## config.mk

```make
export PLATFORM = ihp-sg13g2
export DESIGN_NAME = clause_feeder
export DESIGN_NICKNAME = d
export VERILOG_FILES = /design/src/rtl/clause_feeder.sv
export SDC_FILE = /design/constraint.sdc
export NUM_CORES = 1
export LEC_CHECK = 0
export ABC_AREA = 1
export CAP_MARGIN = 20
export CORE_MARGIN = 20
export CORE_UTILIZATION = 60
export DETAILED_ROUTE_END_ITERATION = 7
export DONT_BUFFER_PORTS = 1
export GPL_TIMING_DRIVEN = 0
export PLACE_DENSITY = 0.91
export SLEW_MARGIN = 20
export SYNTH_ARGS = -nofsm -noshare
export SYNTH_HDL_FRONTEND = slang
export SYNTH_SLANG_ARGS = --single-unit
export TNS_END_PERCENT = 30
```

## constraint.sdc

```tcl
create_clock -name clock -period 3.3 [get_ports clock]
set_input_delay 0.33 -clock clock [delete_from_list [all_inputs] [get_ports clock]]
set_output_delay 0.33 -clock clock [all_outputs]
set_load 0.03 [all_outputs]
```

## src/rtl/clause_feeder.sv

```systemverilog
// Producer side of the unit-clause evaluation interface: fetches one clause record,
// looks up each literal's variable and presents the assembled vectors with sat/conflict flags.
`ifndef VAR_PER_CLAUSE
`define VAR_PER_CLAUSE 5
`endif
`ifndef MAX_VARS_BITS
`define MAX_VARS_BITS 8
`endif

// state   | meaning
// IDLE    | waiting for start
// CLS_RD  | clause memory read issued
// CLS_CAP | clause record captured, accumulators cleared
// SCAN    | one variable lookup per literal, previous lookup folded in
// VWAIT   | last lookup folded in, conflict resolved
// OUT     | result presented until out_ready
module clause_feeder #(
    parameter int VPC = `VAR_PER_CLAUSE,
    parameter int VB  = `MAX_VARS_BITS,
    parameter int CB  = 10
) (
    input  logic              clock,
    input  logic              reset,
    input  logic              start,
    input  logic [CB-1:0]     start_idx,
    output logic              busy,
    output logic              cls_rd_en,
    output logic [CB-1:0]     cls_rd_addr,
    input  logic [VPC-1:0]    cls_rd_mask,
    input  logic [VPC-1:0]    cls_rd_pole,
    input  logic [VPC*VB-1:0] cls_rd_var,
    output logic              var_rd_en,
    output logic [VB-1:0]     var_rd_addr,
    input  logic              var_rd_assigned,
    input  logic              var_rd_value,
    output logic              out_valid,
    input  logic              out_ready,
    output logic [VPC-1:0]    unassign,
    output logic [VPC-1:0]    clause_mask,
    output logic [VPC-1:0]    clause_pole,
    output logic [VPC*VB-1:0] variable,
    output logic              clause_sat,
    output logic              clause_conflict
);

    localparam int KW = (VPC > 1) ? $clog2(VPC) : 1;

    typedef enum logic [2:0] {IDLE, CLS_RD, CLS_CAP, SCAN, VWAIT, OUT} state_t;

    state_t         state, state_nxt;
    logic [CB-1:0]  idx_q;
    logic [KW-1:0]  k;
    logic           proc_en;
    logic [KW-1:0]  proc_j;
    logic [VPC-1:0] unassign_nxt;
    logic           sat_nxt;

    always_ff @(posedge clock or posedge reset) begin
        if (reset) state <= IDLE;
        else       state <= state_nxt;
    end

    always_comb begin
        state_nxt   = state;
        busy        = (state != IDLE);
        cls_rd_en   = 1'b0;
        cls_rd_addr = '0;
        var_rd_en   = 1'b0;
        var_rd_addr = '0;
        out_valid   = 1'b0;
        case (state)
            IDLE:    if (start) state_nxt = CLS_RD;
            CLS_RD: begin
                cls_rd_en   = 1'b1;
                cls_rd_addr = idx_q;
                state_nxt   = CLS_CAP;
            end
            CLS_CAP: state_nxt = SCAN;
            SCAN: begin
                // masked-off literals still take their slot so latency never varies
                var_rd_en   = clause_mask[k];
                var_rd_addr = variable[int'(k)*VB +: VB];
                if (k == KW'(VPC-1)) state_nxt = VWAIT;
            end
            VWAIT:   state_nxt = OUT;
            OUT: begin
                out_valid = 1'b1;
                if (out_ready) state_nxt = IDLE;
            end
            default: state_nxt = IDLE;
        endcase
    end

    // lookup data arrives one cycle behind its request, so SCAN slot k folds in literal k-1
    always_comb begin
        proc_en      = 1'b0;
        proc_j       = '0;
        unassign_nxt = unassign;
        sat_nxt      = clause_sat;
        if (state == SCAN && k != '0) begin
            proc_en = 1'b1;
            proc_j  = k - KW'(1);
        end else if (state == VWAIT) begin
            proc_en = 1'b1;
            proc_j  = KW'(VPC-1);
        end
        if (proc_en) begin
            if (clause_mask[proc_j]) begin
                unassign_nxt[proc_j] = ~var_rd_assigned;
                if (var_rd_assigned && (var_rd_value != clause_pole[proc_j])) sat_nxt = 1'b1;
            end else begin
                unassign_nxt[proc_j] = 1'b0;
            end
        end
    end

    always_ff @(posedge clock or posedge reset) begin
        if (reset) begin
            idx_q           <= '0;
            k               <= '0;
            clause_mask     <= '0;
            clause_pole     <= '0;
            variable        <= '0;
            unassign        <= '0;
            clause_sat      <= 1'b0;
            clause_conflict <= 1'b0;
        end else begin
            if (state == IDLE && start) idx_q <= start_idx;
            if (state == CLS_CAP) begin
                clause_mask     <= cls_rd_mask;
                clause_pole     <= cls_rd_pole;
                variable        <= cls_rd_var;
                unassign        <= '0;
                clause_sat      <= 1'b0;
                clause_conflict <= 1'b0;
                k               <= '0;
            end else if (state == SCAN) begin
                unassign   <= unassign_nxt;
                clause_sat <= sat_nxt;
                if (k != KW'(VPC-1)) k <= k + KW'(1);
                else                 k <= '0;
            end else if (state == VWAIT) begin
                unassign        <= unassign_nxt;
                clause_sat      <= sat_nxt;
                clause_conflict <= (clause_mask != '0) && (unassign_nxt == '0) && !sat_nxt;
            end
        end
    end

endmodule

```

==> results of run 1 <==
[cell type report]
cell class / instances / share of cell area (%)
Clock buffer: 17 / 5.75
Inverter: 22 / 1.84
Sequential cell: 73 / 52.4
Multi-Input combinational cell: 215 / 35.6
Clock inverter: 7 / 0.559
Timing Repair Buffer: 26 / 2.77
Buffer: 10 / 1.06
[worst min-delay path by stage]
stage,slack (ns),from,to
global placement,0.28,idx_q[9],idx_q[9]
floorplan,0.27,idx_q[9],idx_q[9]
detailed placement,0.29,idx_q[9],idx_q[9]
finish,0.1,cls_rd_mask[2],clause_mask[2]
global route,0.08,cls_rd_mask[2],clause_mask[2]
CTS,0.08,cls_rd_mask[2],clause_mask[2]
[placed cells by master (no fill, tap or decap), drive strengths merged]
cell type	n
a21oi	9
mux2	58
a21o	1
nand2b	2
buf	53
nor2b	14
nor2	28
o21ai	10
nand2	33
and2	7
nor3	6
inv	29
dfrbpq	73
nor4	1
a22oi	22
nand3	24
[flip-flops by register name, indices dropped and copies added, names as in the netlist]
name and cells:
clause_conflict 1, k 3, clause_sat 1, state 3
clause_pole 5, clause_mask 5, variable 40, unassign 5
idx_q 10
[worst max-delay path, cell delays in order, from the launching register on]
cell	delay, ns
dfrbpq_1	0.22
inv_4	0.05
nand2_2	0.07
nor2b_2	0.12
buf_1	0.13
buf_1	0.19
nand2_1	0.28
o21ai_1	0.43
[where the power goes]
group | switching (uW) | internal [uW]
Combinational | 587 | 506
Clock | 237 | 371
Sequential | 574 | 1800
Total | 1400 | 2680
[through the flow]
stage	cells	utilization, %	hold slack, ns	worst slack [ns]
floorplan	320	-	0.269	1.49
detailed placement	346	64.2	0.285	1.49
finish	370	68.5	0.0968	1.14
global placement	320	62.3	0.280	1.14
CTS	370	68.5	0.0850	1.13
global route	370	68.5	0.0772	0.945
[layer usage]
metal / global-route usage (%) / up-vias / wire length (microns)
Metal5: 0 / - / 13
Metal4: 0.473 / 2 / 670
Metal3: 14.8 / 82 / 6000
Metal2: 26.2 / 1197 / 7660
Metal1: - / 1264 / -
[logic make-up after synthesis]
logic type | Yosys count | share of synthesized area, %
buf+inv | 32 | 3.19
compound gates | 42 | 6.84
flops | 73 | 57.7
simple gates | 115 | 15.3
mux | 58 | 17.0
==> impl_metrics.yaml, run 1 <==
outcome:
  status: "finished with violations"
  failed_checks: "max-fanout violations"
routing:
  postRouteWirelength_microns: 14300
  routed_via_density: 6.88
  drtIter0Drc: 189
  wl_per_cell_microns: 38.7
  drc: 0
  vias: 2545
  ant_nets: 0
  dr.pass1.iters: 4
placement:
  hpwlAfterDp_microns: 11700
  io_buffers: 0
  dpl-instance-area_sq_um: 6390
  place_congestion: 0.573
timing:
  worst_pin_slew_ns: 0.421
  finalSetupViolCount: 0
  max_freq_ghz: 0.462
  fin_crit_sh_pct: 65.6
  drv_fanout: 1
  maxSlewViolCount: 0
  setup_tns_ns: 0
  rsz0062_at_grt: "no"
  final.setup_skew_ns: 0.00577
  hold_violations: 0
  slew_headroom_pct: 83.2
  period_needed_ns: 2.16
global_route:
  grt_max_degree: 17
  grt.overflow.total: 0
  grt_pass1_vias: 2561
  grtUsageTotal_pct: 9.98
  grt_pass1_wl_microns: 20600
  antenna_found_initial: 0
synthesis:
  synthTopCellsByCount: "73 x dfrbpq_1, 58 x mux2_1, 32 x nand2_1"
  ys_types: 20
  synth_fp_nets: 386
  synthCells: 320
  yosys.area.top_type: "dfrbpq_1"
  synth.area.top_cells: "dfrbpq_1 58%, mux2_1 17%, a22oi_1 3.9%"
  ys.flop_type: "dfrbpq_1"
  avgSynthCellArea_sq_um: 19.4
  yosysWarnings: 1
  netlist_area_sq_um: 6200
  yosysSeqAreaShare_pct: 57.7
  yosys.area.top_type_share_pct: 57.7
  yosys_register_bits: 73
  yosysMostFrequentCell: "dfrbpq_1"
worst_setup_path:
  critPathLaunchType: "flop"
  crit_start: "state[2]"
  cp-end-kind: "output pin"
  criticalPathCategory: "flop to output pin"
  rr_worst_depth: 8
  path_max_fanout: 8
  regToRegSetupSlack_ns: 1.59
  regToRegEndpoint: "variable[23]"
  r2r-start: "state[2]"
  cp-endpoint: "var_rd_addr[5]"
  cp.arrival_ns: 1.83
  required_ns: 2.97
cts:
  ctsHoldBuffers: 0
  cts_resized: 0
  cts_made_buffers: 17
  cts_sinks: 73
  clkTransAtPathRegs_ns: 0.04
  cts_setup_buffers: 0
  clockBufferDepth: 2
  root_buffer: "buf_4"
  insertion_delay_ns: 0.34
  h-tree-depth: 4
  cts_tree: "built"
hold_path:
  worstHoldPathType: "primary input to flop"
  min_path_cells: 2
die:
  die_y_microns: 142
  start_util_pct: 62.3
  core-area_sq_um: 9950
  io-pin-count: 145
  die_width_microns: 142
  taps: 0
  dieArea_sq_um: 20100
  rows: 26
pwr:
  power_density_nw_per_um2: 597
  power_uw: 4070
  ir_worst_vdd_mv: 4.16
  leakagePower_uw: 0.239
finish:
  seq_area_sq_um: 3580
  nFillCells: 456
  nNetsFinal: 431
  syn2layout_area_growth_pct: 9.98
  drive_gt1_share_pct: 5.95
  antenna-diode-count: 0
  final_cell_area_sq_um: 6820
  multi_input_area_sq_um: 2430
job:
  maxCapViolations: 0
Note: power is estimated with default switching activity, not from simulation.
==> inputs of run 2 (changes only) <==
- clock period: 3.3 -> 2.2 ns (I/O delays scaled with it)
==> run 2 against run 1 <==
Net effect:
- the flow still finishes with violations (max-fanout violations)
- via count up 12%
- clock power up 52%
- design area up 12%
- non-clock buffer count up 48
- combinational power up 60%
- cell count up 13%
- first-iteration DRC count up 11%
- power up 53%
- largest cell class unchanged
- largest power group unchanged
- highest routed layer is now Metal4
==> impl_metrics.yaml, run 2 (synthesis results as in run 1) <==
worst_setup_path:
  cp_cell_sequence: "inv_4 -> nand2_2 -> nor2b_2 -> buf_1 -> buf_1 -> nand2_1 -> o21ai_1"
  critPathMaxStageDelay_ns: 0.43
  cpLargestDelayFamily: "simple AND/OR/NAND/NOR gates"
  cp_num_buf_inv: 3
  r2r-start: "state[2]"
  critPathLaunchType: "flop"
  criticalPathCategory: "flop to output pin"
  cp-end-kind: "output pin"
  cpMostUsedCell: "buf_1"
  path_max_fanout: 8
  crit_slowest_cell: "o21ai_1"
  crit_start: "state[2]"
  cp.arrival_ns: 1.84
  required_ns: 1.98
routing:
  ant_nets: 0
  drtIter0Drc: 209
  vias: 2854
  dr.pass1.iters: 4
  postRouteWirelength_microns: 15900
  drc: 0
  wl_per_cell_microns: 38.1
  routed_via_density: 6.83
finish:
  nNetsFinal: 479
  final_common_cell: "dfrbpq_1"
  final_core_util_pct: 76.4
  syn2layout_area_growth_pct: 22.7
  largest_register_ffs: 40
  nFillCells: 381
  seq_area_sq_um: 3580
  antenna-diode-count: 0
  layout_common_cells: "73 x dfrbpq_1, 58 x mux2_1, 48 x dlygate4sd3_1"
  drive_gt1_share_pct: 5.74
  largest_register: "variable"
  largestRegisters: "variable x40, idx_q x10"
  multi_input_area_sq_um: 2430
die:
  start_util_pct: 62.3
  core-area_sq_um: 9950
  dieArea_sq_um: 20100
  die_width_microns: 142
  rows: 26
  die_y_microns: 142
  io-pin-count: 145
  taps: 0
pwr:
  power.switching_uw: 2180
  leakagePower_uw: 0.213
  internal-power_uw: 4060
  power_frac_clock_pct: 14.8
  netSwitchingFraction_pct: 34.9
  seqPwrFrac_pct: 57.3
  combinationalPowerShare_pct: 27.9
  ir_worst_vdd_mv: 8.11
  power_density_nw_per_um2: 820
global_route:
  grt.overflow.total: 0
  grt_pass1_wl_microns: 21000
  grt_pass1_vias: 2600
  grtUsageTotal_pct: 10.2
  grt_max_degree: 17
  antenna_found_initial: 0
outcome:
  status: "finished with violations"
  failed_checks: "max-fanout violations"
placement:
  dpl_worst_slack_ns: 0.488
  place_congestion: 0.573
  hpwlAfterDp_microns: 11700
  io_buffers: 0
cts:
  cts_tree: "built"
  root_buffer: "buf_4"
  cts_sinks: 73
  h-tree-depth: 4
  insertion_delay_ns: 0.34
  clockBufferDepth: 2
  cts_made_buffers: 17
  clkTransAtPathRegs_ns: 0.03
timing:
  worst_pin_slew_ns: 0.419
  max_freq_ghz: 0.484
  slew_headroom_pct: 83.3
  period_needed_ns: 2.06
  fin_crit_sh_pct: 93.9
  drv_fanout: 1
  final.setup_skew_ns: 0.00573
  layout_setup_ws_ns: 0.135
  hold_violations: 0
  maxSlewViolCount: 0
  finalSetupViolCount: 0
  whs_ns: 0.0184
hold_path:
  worstHoldStart: "start"
  worstHoldPathType: "primary input to flop"
job:
  maxCapViolations: 0
run 2: changes by cell type in the layout (fill, tap and decap cells not counted):
cell	previous run	this run
dlygate4sd3_1	0	48
nor2_1	26	24
nor2_2	2	4
run 2: power groups by stage:
stage | logic [uW] | clock network, uW | registers [uW]
floorplan | 1300 | 0 | 3400
global placement | 1530 | 0 | 3580
detailed placement | 1630 | 0 | 3590
CTS | 1650 | 927 | 3580
global route | 1880 | 986 | 3650
finish | 1740 | 924 | 3580
run 2: final timing paths:
path | to | slack (ns) | depth (start not counted)
worst max-delay path | var_rd_addr[6] | 0.14 | 7
min in group asynchronous | idx_q[9] | 0.21 | 2
max in group asynchronous | variable[0] | 1.42 | 4
worst min-delay path | state[0] | 0.02 | 2
worst max register to register | variable[22] | 0.44 | 8
worst min register to register | idx_q[4] | 0.31 | 1
run 2: final cells by class:
cell class                 count  share of cell area [%]
clock buffer                  17                    5.15
buffer                        10                   0.954
inverter                      22                    1.65
clock inverter                 7                   0.501
sequential                    73                    47.0
multi-input combinational    215                    32.0
timing repair buffer          74                    12.8
run 2: what timing repair did:
action,4_1_cts,5_1_grt
setup buffers,0,0
endpoints found under the hold margin,9,39
endpoints found under the setup margin,0,2
hold buffers,9,39
resized for setup,0,2
run 2: routing by layer:
layer	track usage [%]	wire length (microns)	vias to the layer above
Metal1	-	-	1365
Metal5	0	0	-
Metal2	27.2	8640	1354
Metal4	0.473	999	0
Metal3	14.8	6270	135
run 2: metrics by stage:
step | area [sq um] | std cells | TNS, ns | total power (uW)
6_report | 7610 | 418 | 0 | 6240
3_5_place_dp | 6390 | 346 | 0 | 5220
5_1_grt | 7610 | 418 | -0.00260 | 6510
3_3_place_gp | 6200 | 320 | 0 | 5100
2_1_floorplan | 6200 | 320 | 0 | 4700
4_1_cts | 6970 | 379 | 0 | 6150
==> inputs of run 3 (changes only) <==
- PLACE_DENSITY: 0.91 -> 0.8
==> run 3 against run 2 <==
Net effect:
- the flow still finishes with violations (max-fanout violations)
- routed wire length down 1.5%
- clock power down 0.8%
- power down 0.32%
- die area unchanged
- non-clock buffer count unchanged
- cell count unchanged
- critical endpoint is now var_rd_addr[0]
- largest power group unchanged
- highest routed layer unchanged
==> impl_metrics.yaml, run 3 (synthesis results as in run 1) <==
routing:
  metal4_length_microns: 497
  wl_metal2_microns: 8210
  dr.pass1.iters: 4
  ant_nets: 0
  routed_via_density: 6.63
  drc: 0
  vias: 2772
  metal3WireLength_microns: 6960
  postRouteWirelength_microns: 15700
  wl_per_cell_microns: 37.5
  top_layer: "Metal4"
  drtIter0Drc: 168
finish:
  nFillCells: 400
  drive_gt1_share_pct: 5.50
  antenna-diode-count: 0
  nNetsFinal: 479
  largest_register_ffs: 40
  layout_common_cells: "73 x dfrbpq_1, 58 x mux2_1, 48 x dlygate4sd3_1"
  final_common_cell: "dfrbpq_1"
  largestRegisters: "variable x40, idx_q x10"
  syn2layout_area_growth_pct: 22.7
  final_core_util_pct: 76.4
  largest_register: "variable"
die:
  io-pin-count: 145
  start_util_pct: 62.3
  die_y_microns: 142
  dieArea_sq_um: 20100
  rows: 26
  die_width_microns: 142
  taps: 0
  core-area_sq_um: 9950
worst_setup_path:
  regToRegSetupSlack_ns: 0.52
  cp-end-kind: "output pin"
  rr_worst_depth: 8
  path_max_fanout: 8
  criticalPathCategory: "flop to output pin"
  cp_num_buf_inv: 4
  crit_start: "k[1]"
  cp_cell_sequence: "nor2_1 -> buf_1 -> buf_1 -> inv_1 -> nor2_1 -> buf_1 -> nand3_1 -> o21ai_1"
  cp-endpoint: "var_rd_addr[0]"
  cp.arrival_ns: 1.81
  regToRegEndpoint: "variable[23]"
  critPathLaunchType: "flop"
  cpLargestDelayFamily: "buffers and inverters"
  r2r-start: "state[2]"
  cpMostUsedCell: "buf_1"
  required_ns: 1.98
  critPathMaxStageDelay_ns: 0.23
  critical_path_cell_count: 8
  crit_slowest_cell: "dfrbpq_1"
outcome:
  status: "finished with violations"
  failed_checks: "max-fanout violations"
global_route:
  grt.overflow.total: 0
  grt_max_degree: 17
  antenna_found_initial: 0
  grt_pass1_wl_microns: 21000
  grtUsageTotal_pct: 10.1
  grt_pass1_vias: 2620
cts:
  cts_sinks: 73
  cts_tree: "built"
  cts_setup_buffers: 0
  h-tree-depth: 4
  clkTransAtPathRegs_ns: 0.03
  cts_made_buffers: 17
  insertion_delay_ns: 0.34
  clockBufferDepth: 2
  root_buffer: "buf_4"
pwr:
  ir_worst_vdd_mv: 5.25
  leakagePower_uw: 0.208
  power_density_nw_per_um2: 818
timing:
  slew_headroom_pct: 83.7
  drv_fanout: 1
  hold_violations: 0
  whs_ns: 0.0143
  fin_crit_sh_pct: 92.3
  finalSetupViolCount: 0
  final.setup_skew_ns: 0.00656
  max_freq_ghz: 0.493
  period_needed_ns: 2.03
  layout_setup_ws_ns: 0.170
  worst_pin_slew_ns: 0.409
  maxSlewViolCount: 0
  setup_tns_ns: 0
  rsz0062_at_grt: "no"
placement:
  place_congestion: 0.593
  io_buffers: 0
  dpl_worst_slack_ns: 0.440
  hpwlAfterDp_microns: 11200
hold_path:
  worstHoldPathType: "primary input to flop"
job:
  maxCapViolations: 0
[run 3: final cells by class]
cell class / count / area [sq um] / area share [%]
flip-flops and latches: 73 / 3580 / 47.0
multi-input cells: 215 / 2430 / 31.9
repair buffers: 74 / 973 / 12.8
clock buffers: 17 / 392 / 5.15
inverters: 22 / 125 / 1.65
plain buffers: 10 / 72.6 / 0.954
clock inverters: 7 / 38.1 / 0.501
[run 3: worst min-delay path by stage]
| stage | startpoint | to | slack, ns | cells after the start |
|---|---|---|---|---|
| 3_5_place_dp | idx_q[9] | idx_q[9] | 0.29 | 2 |
| 3_3_place_gp | idx_q[9] | idx_q[9] | 0.28 | 2 |
| 4_1_cts | cls_rd_var[23] | variable[23] | 0.0001 | 1 |
| 6_report | cls_rd_var[36] | variable[36] | 0.01 | 1 |
| 2_1_floorplan | idx_q[9] | idx_q[9] | 0.27 | 2 |
| 5_1_grt | cls_rd_var[10] | variable[10] | -0.0002 | 1 |
[run 3: worst reg2reg max path: cells and delay by family, from the launching register on]
kind	cells	stage delay (ns)
buffers and inverters	5	0.88
AND/OR/NAND/NOR	2	0.25
multiplexers	1	0.22
flip-flops	1	0.21
[run 3: stage by stage]
step	total power, uW	std cells	area, sq um
global route	6490	418	7610
CTS	6140	385	7070
finish	6220	418	7610
global placement	5120	320	6200
detailed placement	5210	345	6380
floorplan	4700	320	6200
[run 3: timing repair]
| item | in CTS | in global routing |
|---|---|---|
| resized for setup | 0 | 1 |
| endpoints found under the setup margin | 0 | 1 |
| hold endpoints to repair | 16 | 32 |
| hold buffers | 16 | 32 |
[run 3: where the power goes]
group	total [uW]	switching [uW]	internal [uW]
registers	3570	871	2700
logic	1730	929	806
clock network	917	359	557
[run 3: routing by layer]
metal | track usage (%) | vias up
Metal1 | - | 1360
Metal2 | 26.0 | 1331
Metal3 | 15.7 | 81
Metal4 | 0 | 0
Metal5 | 0 | -
